$ cat config.mk
export PLATFORM = ihp-sg13g2
export DESIGN_NAME = instr_loader_flat
export DESIGN_NICKNAME = d
export VERILOG_FILES = /design/src/rtl/instr_loader_if.sv /design/src/rtl/instr_loader.sv /design/src/flat_wrapper.sv
export SDC_FILE = /design/constraint.sdc
export NUM_CORES = 1
export LEC_CHECK = 0
export BUFFER_PORTS_ARGS = -buffer_cell sg13g2_buf_1
export CORE_UTILIZATION = 55
export CTS_CLUSTER_DIAMETER = 80
export DETAILED_ROUTE_END_ITERATION = 8
export PLACE_DENSITY = 0.81
export SYNTH_ARGS = -nofsm -noshare
export SYNTH_HDL_FRONTEND = slang
export SYNTH_SLANG_ARGS = --single-unit
$ cat constraint.sdc
create_clock -name clk -period 2.95 [get_ports clk]
set_input_delay 0.295 -clock clk [delete_from_list [all_inputs] [get_ports clk]]
set_output_delay 0.295 -clock clk [all_outputs]
set_load 0.02 [all_outputs]
$ cat src/rtl/instr_loader_if.sv
// Byte-stream handshake into the instruction loader.
// master = byte source, slave = loader.
interface instr_loader_if;
   logic [7:0] byte_in;
   logic       byte_valid;
   logic       byte_ready;

   modport master (output byte_in, output byte_valid, input  byte_ready);
   modport slave  (input  byte_in, input  byte_valid, output byte_ready);
endinterface

$ cat src/rtl/instr_loader.sv
// Boot-time program loader. Takes a length byte followed by big-endian
// 16-bit words, writes them to instruction memory from address 0 and
// holds the CPU meanwhile. When idle, the CPU fetch address is passed
// straight through to the memory.
module instr_loader #(
   parameter int ADDR_W = 8,
   parameter int DATA_W = 16
) (
   input  logic              clk,
   input  logic              reset,
   input  logic              start,
   instr_loader_if.slave     stream,
   input  logic [ADDR_W-1:0] pc_add,
   output logic [DATA_W-1:0] instruction_in,
   output logic [ADDR_W-1:0] instruction_add,
   output logic              write_enable,
   output logic              cpu_hold,
   output logic              load_done,
   output logic [ADDR_W:0]   words_loaded
);

   // A length byte of 0 stands for a full memory image.
   localparam logic [ADDR_W:0] FULL_LEN = (ADDR_W+1)'(1) << ADDR_W;

   typedef enum logic [2:0] {
      IDLE = 3'd0,
      LEN  = 3'd1,
      HI   = 3'd2,
      LO   = 3'd3,
      WR   = 3'd4,
      DONE = 3'd5
   } state_t;

   state_t            state, state_nxt;
   logic              byte_ready;
   logic              accept;
   logic [ADDR_W-1:0] load_addr;
   logic [ADDR_W:0]   remaining;
   logic [7:0]        hi_byte;

   // State register.
   always_ff @(posedge clk or posedge reset) begin
      if (reset) state <= IDLE;
      else       state <= state_nxt;
   end

   // Next-state and stream ready; the loader only listens in LEN/HI/LO.
   always_comb begin
      state_nxt  = state;
      byte_ready = 1'b0;
      case (state)
         IDLE: if (start) state_nxt = LEN;
         LEN: begin
            byte_ready = 1'b1;
            if (stream.byte_valid) state_nxt = HI;
         end
         HI: begin
            byte_ready = 1'b1;
            if (stream.byte_valid) state_nxt = LO;
         end
         LO: begin
            byte_ready = 1'b1;
            if (stream.byte_valid) state_nxt = WR;
         end
         WR:      state_nxt = (remaining == (ADDR_W+1)'(1)) ? DONE : HI;
         DONE:    state_nxt = IDLE;
         default: state_nxt = IDLE;
      endcase
   end

   assign accept            = byte_ready && stream.byte_valid;
   assign stream.byte_ready = byte_ready;

   // Datapath: length counter, word assembly, write strobe, addressing.
   // write_enable is only set from LO so it is high for exactly the WR
   // cycle, during which load_addr still holds the target address.
   always_ff @(posedge clk or posedge reset) begin
      if (reset) begin
         load_addr      <= '0;
         words_loaded   <= '0;
         remaining      <= '0;
         hi_byte        <= '0;
         instruction_in <= '0;
         write_enable   <= 1'b0;
      end else begin
         write_enable <= 1'b0;
         case (state)
            IDLE: if (start) begin
               load_addr    <= '0;
               words_loaded <= '0;
            end
            LEN: if (accept)
               remaining <= (stream.byte_in == 8'd0) ? FULL_LEN
                                                     : (ADDR_W+1)'(stream.byte_in);
            HI: if (accept) hi_byte <= stream.byte_in;
            LO: if (accept) begin
               instruction_in <= {hi_byte, stream.byte_in};
               write_enable   <= 1'b1;
            end
            WR: begin
               load_addr    <= load_addr + ADDR_W'(1);
               words_loaded <= words_loaded + (ADDR_W+1)'(1);
               remaining    <= remaining - (ADDR_W+1)'(1);
            end
            default: ;
         endcase
      end
   end

   // Status decode and memory address ownership.
   assign cpu_hold        = (state != IDLE);
   assign load_done       = (state == DONE);
   assign instruction_add = cpu_hold ? load_addr : pc_add;

endmodule

$ cat src/flat_wrapper.sv
// flat-port wrapper written by rule: the top's interface ports become plain ports
module instr_loader_flat 
#(
   parameter int ADDR_W = 8,
   parameter int DATA_W = 16
)
  (clk, reset, start, pc_add, instruction_in, instruction_add, write_enable, cpu_hold, load_done, words_loaded, stream_byte_in, stream_byte_valid, stream_byte_ready);
  instr_loader_if stream_i ();
  input  logic clk;
  input  logic reset;
  input  logic start;
  input  logic [ADDR_W-1:0] pc_add;
  output logic [DATA_W-1:0] instruction_in;
  output logic [ADDR_W-1:0] instruction_add;
  output logic write_enable;
  output logic cpu_hold;
  output logic load_done;
  output logic [ADDR_W:0] words_loaded;
  input wire logic [$bits(stream_i.byte_in)-1:0] stream_byte_in;
  input wire logic [$bits(stream_i.byte_valid)-1:0] stream_byte_valid;
  output wire logic [$bits(stream_i.byte_ready)-1:0] stream_byte_ready;
  assign stream_i.byte_in = stream_byte_in;
  assign stream_i.byte_valid = stream_byte_valid;
  assign stream_byte_ready = stream_i.byte_ready;
  instr_loader #(.ADDR_W(ADDR_W), .DATA_W(DATA_W)) u_core (.clk(clk), .reset(reset), .start(start), .stream(stream_i), .pc_add(pc_add), .instruction_in(instruction_in), .instruction_add(instruction_add), .write_enable(write_enable), .cpu_hold(cpu_hold), .load_done(load_done), .words_loaded(words_loaded));
endmodule
==> results of run 1 <==
-- flip-flops by register name, summed over array words and instances (netlist names) --
name and count:
u_core.remaining 9, u_core.write_enable 1, u_core.load_addr 8, u_core.words_loaded 9
u_core.hi_byte 8, u_core.state 3, u_core.instruction_in 16
-- power groups by stage --
stage / sequential (µW) / clock [µW] / combinational (µW)
2_1_floorplan: 1560 / 0 / 467
3_3_place_gp: 1510 / 0 / 689
3_5_place_dp: 1520 / 0 / 708
4_1_cts: 1510 / 270 / 711
5_1_grt: 1540 / 298 / 771
6_report: 1510 / 263 / 704
-- final cells by class --
| cell class | count | share of cell area, % |
|---|---|---|
| Multi-Input combinational cell | 169 | 36.6 |
| Inverter | 15 | 1.52 |
| Sequential cell | 54 | 49.4 |
| Clock inverter | 2 | 0.203 |
| Timing Repair Buffer | 73 | 9.89 |
| Clock buffer | 9 | 2.44 |
-- cells in the mapped netlist (all sizes together) --
cell / n
a22oi: 3
nand2b: 4
nand2: 18
and3: 2
inv: 15
o21ai: 12
nand3b: 2
a21o: 2
mux2: 32
nand4: 9
and2: 4
dfrbpq: 54
nor2b: 4
a21oi: 2
buf: 8
nor2: 20
nand3: 20
nor3: 6
or2: 4
xnor2: 9
xor2: 3
a221oi: 3
nor4: 10
-- through the flow --
| stage | instances | utilization (%) | hold slack [ns] | total power (µW) | setup slack (ns) |
|---|---|---|---|---|---|
| after floorplan | 246 | - | 0.292 | 2030 | 1.50 |
| after global placement | 311 | 61.7 | 0.304 | 2200 | 1.54 |
| after detailed placement | 311 | 61.7 | 0.309 | 2230 | 1.49 |
| after CTS | 322 | 63.4 | 0.277 | 2490 | 1.22 |
| after global routing | 322 | 63.4 | 0.277 | 2610 | 1.11 |
| final | 322 | 63.4 | 0.286 | 2480 | 1.24 |
-- kinds of logic after synthesis --
family,after synthesis
and+or+nand+nor,103
buffers and inverters,23
xor gates and xnor gates,12
AOI/OAI and AO/OA,22
muxes,32
DFF,54
-- metal layers --
| metal | wire [µm] | GRT usage (%) |
|---|---|---|
| Metal4 | 98 | 0 |
| Metal2 | 4740 | 19.7 |
| Metal5 | 0 | 0 |
| Metal3 | 3480 | 10.5 |
-- worst min path at each step --
stage / from / to / slack (ns)
after global routing: stream_byte_in[5] / u_core.hi_byte[5] / 0.28
after CTS: stream_byte_in[5] / u_core.remaining[5] / 0.28
final: stream_byte_in[7] / u_core.remaining[7] / 0.29
after detailed placement: u_core.instruction_in[14] / u_core.instruction_in[14] / 0.31
after floorplan: u_core.remaining[7] / u_core.remaining[7] / 0.29
after global placement: u_core.hi_byte[0] / u_core.instruction_in[8] / 0.30
-- worst max-delay path: cells and delay by family (launching register included) --
family | cells | cell delay [ns]
buffers and inverters | 2 | 0.35
flip-flops | 1 | 0.24
multiplexers | 1 | 0.21
AND/OR/NAND/NOR | 2 | 0.39
==> impl_metrics.json, run 1 <==
{
  "start_util_pct": 56.8,
  "crit_top_cell": "buf_1",
  "vias_per_cell": 6.07,
  "gp_congestion": 0.466,
  "p_seq_share_pct": 61.0,
  "multiInputGateArea_um2": 1960,
  "clkTransAtPathRegs_ns": 0.05,
  "setup_viol": 0,
  "synth_simple_gate_area_share_pct": 20.3,
  "cts_tree": "done",
  "ys_types": 30,
  "syn_to_final_growth_pct": 11.6,
  "syn_avg_cell_area_um2": 19.5,
  "fmax_ghz": 0.584,
  "hold_depth": 3,
  "maxCapViolCount": 0,
  "seqCellArea_um2": 2650,
  "critPathArrivalTime_ns": 1.42,
  "endpoint_kind": "primary output",
  "postCtsHoldBufs": 0,
  "slowest_stage": "dfrbpq_1",
  "synth.mux.area_fraction_pct": 12.1,
  "wl_per_cell_um": 25.8,
  "fanout_violations": 0,
  "clkPwrFrac_pct": 10.6,
  "ant_nets": 0,
  "pin_count": 57,
  "rr_worst_depth": 6,
  "fillers": 428,
  "outcome": "finished clean",
  "cts_sinks": 54,
  "synth_xor_area_share_pct": 3.63,
  "worstSetupStartpoint": "u_core.state[1]",
  "dp_hpwl_um": 6560,
  "syn-num-nets": 266,
  "cts_made_buffers": 9,
  "swShare_pct": 27.6,
  "regToRegSetupSlack_ns": 1.66,
  "die_h_um": 128,
  "endpoint": "instruction_add[6]",
  "cts_buffer_depth": 2,
  "p_per_area_nw_per_um2": 462,
  "synth.top_cells.by_area": "dfrbpq_1 (55%), mux2_1 (12%), nand3_1 (3.8%), xnor2_1 (2.7%), nand2_1 (2.6%)",
  "post-route-period-util_pct": 58.1,
  "via_count": 1953,
  "drive_gt1_share_pct": 5.90,
  "required_ns": 2.65,
  "wl_um": 8320,
  "critical_path.max_stage_delay_ns": 0.24,
  "peakVddDrop_v": 0.00557,
  "io_buffers": 56,
  "fin_crit_ns": 1.71,
  "fin_worst_skew_ns": 0.00719,
  "final-max-slew-violation-count": 0,
  "layout_common_cells": "buf_1 (73), dfrbpq_1 (54), mux2_1 (32)",
  "drc": 0,
  "nWellTaps": 0,
  "ys_warn_count": 1,
  "p_switching_uw": 683,
  "intPower_uw": 1790,
  "grtUsageTotal_pct": 7.28,
  "worst_pin_slew_ns": 0.286,
  "final_common_cell": "buf_1",
  "grt_overflow": 0,
  "h-tree-depth": 3,
  "stdcell_area_um2": 5360,
  "netlist.area_leader.share_pct": 55.1,
  "cellLeakagePower_uw": 0.218,
  "combPwrFrac_pct": 28.4,
  "num_antenna_cells": 0,
  "clk_latency_ns": 0.23,
  "grt_pass1_wl_um": 13100,
  "num_rows": 24,
  "antenna_found_initial": 0,
  "postSynthCellCount": 246,
  "drtIter0Drc": 121,
  "relSlewSlack_pct": 88.6,
  "ys_seq_area_share_pct": 55.1,
  "cts-resized-gates": 0,
  "cp_max_fo": 8,
  "synth_comb_area_leader": "simple AND/OR/NAND/NOR gates",
  "root_buffer": "buf_4",
  "place_area_um2": 5210,
  "firstDrtPassIters": 4,
  "synth_compound_area_share_pct": 4.76,
  "postCtsSetupBuffers": 0,
  "setup_tns_ns": 0,
  "reg2reg_from": "u_core.state[2]",
  "synth_top_area_cell": "dfrbpq_1",
  "rsz0062_at_grt": "no",
  "dieArea_um2": 16500,
  "start_kind": "register",
  "hold_path.class": "in -> reg",
  "path_class": "reg -> out",
  "nNetsFinal": 342,
  "synth-seq-cells": 54,
  "grt_max_degree": 9,
  "grt_pass1_vias": 2015,
  "r2r_end": "u_core.load_addr[7]",
  "cp_cell_sequence": "or2_2, nor2_1, buf_1, mux2_1, buf_1",
  "syn_area_um2": 4800,
  "die_x_um": 128,
  "core_um2": 8450,
  "hold_viol": 0
}
No activity file was read; power rests on OpenSTA's default activity.
==> inputs of run 2 (changes only) <==
==> constraint.sdc (replaced) <==
create_clock -name clk -period 1.7 [get_ports clk]
set_input_delay 0.17 -clock clk [delete_from_list [all_inputs] [get_ports clk]]
set_output_delay 0.17 -clock clk [all_outputs]
set_load 0.02 [all_outputs]
==> impl_metrics.json, run 2 (synthesis results as in run 1) <==
{
  "outcome": "finished clean",
  "num_rows": 24,
  "wl_um": 8340,
  "fmax_ghz": 0.641,
  "drive_gt1_share_pct": 6.46,
  "num_antenna_cells": 0,
  "grt_overflow": 0,
  "cts_tree": "done",
  "ant_nets": 0,
  "pin_count": 57,
  "root_buffer": "buf_4",
  "drc": 0,
  "dieArea_um2": 16500,
  "path_class": "reg -> out",
  "nNetsFinal": 345,
  "cts-resized-gates": 0,
  "cellLeakagePower_uw": 0.217,
  "clkTransAtPathRegs_ns": 0.05,
  "setup_viol": 0,
  "post-route-period-util_pct": 91.8,
  "layout_common_cells": "buf_1 (74), dfrbpq_1 (54), mux2_1 (32)",
  "grtUsageTotal_pct": 7.20,
  "grt_pass1_wl_um": 13200,
  "fin_crit_ns": 1.56,
  "final_common_cell": "buf_1",
  "die_h_um": 128,
  "regToRegSetupSlack_ns": 0.50,
  "hold_path.class": "in -> reg",
  "wl_metal4_um": 136,
  "fillers": 427,
  "cts_buffer_depth": 2,
  "final_util_pct": 63.7,
  "start_kind": "register",
  "postCtsHoldBufs": 0,
  "die_x_um": 128,
  "gp_congestion": 0.468,
  "via_count": 2016,
  "cts_sinks": 54,
  "setup_tns_ns": 0,
  "postCtsSetupBuffers": 0,
  "drtIter0Drc": 130,
  "core_um2": 8450,
  "h-tree-depth": 3,
  "seqCellArea_um2": 2650,
  "maxCapViolCount": 0,
  "wl_per_cell_um": 25.7,
  "p_per_area_nw_per_um2": 800,
  "grt_max_degree": 9,
  "stdcell_area_um2": 5380,
  "firstDrtPassIters": 5,
  "worst_pin_slew_ns": 0.325,
  "peakVddDrop_v": 0.00809,
  "cp_max_fo": 7,
  "cts_made_buffers": 9,
  "grt_pass1_vias": 2089,
  "antenna_found_initial": 0,
  "hold_viol": 0,
  "relSlewSlack_pct": 87.0,
  "io_buffers": 56,
  "place_area_um2": 5240,
  "critPathArrivalTime_ns": 1.39,
  "wl_metal2_um": 4750,
  "fin_worst_skew_ns": 0.00847,
  "largest_register_ffs": 16,
  "multiInputGateArea_um2": 1960,
  "syn_to_final_growth_pct": 12.1,
  "dp_hpwl_um": 6600,
  "top_regs": "u_core.instruction_in x16, u_core.remaining x9, u_core.words_loaded x9",
  "endpoint_kind": "primary output",
  "final-max-slew-violation-count": 0,
  "nWellTaps": 0,
  "wl_metal3_um": 3460,
  "fanout_violations": 0,
  "rsz0062_at_grt": "no",
  "required_ns": 1.53,
  "clk_latency_ns": 0.23,
  "regMostFlops": "u_core.instruction_in",
  "highest_layer": "Metal5",
  "start_util_pct": 56.8,
  "vias_per_cell": 6.20
}
==> run 2: cell count changes in the layout (fill, tap and decap cells not counted) <==
cell	delta
buf_2	+2
buf_1	+1
==> run 2: routing by layer <==
metal   track usage, %  up-vias
Metal1               -     1069
Metal2            19.2      915
Metal3            10.6       30
Metal4               0        2
Metal5               0        -
==> run 2: final timing paths <==
path,from,cells after the start,to
setup / recovery,u_core.state[0],5,instruction_add[6]
max in group asynchronous,reset,4,u_core.hi_byte[4]
hold reg to reg,u_core.hi_byte[4],1,u_core.instruction_in[12]
setup reg to reg,u_core.state[0],5,u_core.words_loaded[8]
min in group asynchronous,reset,2,u_core.words_loaded[3]
hold / removal,stream_byte_in[5],3,u_core.remaining[5]
==> run 2: worst max-delay path: stages (launching register included) <==
cell      delay [ns]
dfrbpq_1        0.24
or2_2           0.19
nor2_1          0.23
buf_2           0.20
mux2_1          0.18
buf_1           0.12
==> run 2: cell type report <==
type,instances,area share [%]
repair buffers,76,10.3
clock buffers,9,2.43
inverters,15,1.52
multi-input cells,169,36.4
clock inverters,2,0.202
flip-flops and latches,54,49.2
==> run 2: power breakdown <==
group	switching, µW	internal, µW	total, µW
Clock	261	199	460
Sequential	238	2370	2610
Combinational	690	546	1240
==> run 2: metrics by stage <==
| step | total power (µW) | std cells | worst slack (ns) | hold slack (ns) |
|---|---|---|---|---|
| 4_1_cts | 4330 | 325 | 0.127 | 0.152 |
| 3_3_place_gp | 3830 | 314 | 0.444 | 0.303 |
| 3_5_place_dp | 3880 | 314 | 0.393 | 0.309 |
| 6_report | 4310 | 325 | 0.140 | 0.154 |
| 2_1_floorplan | 3520 | 246 | 0.376 | 0.281 |
| 5_1_grt | 4530 | 325 | 0.0250 | 0.155 |
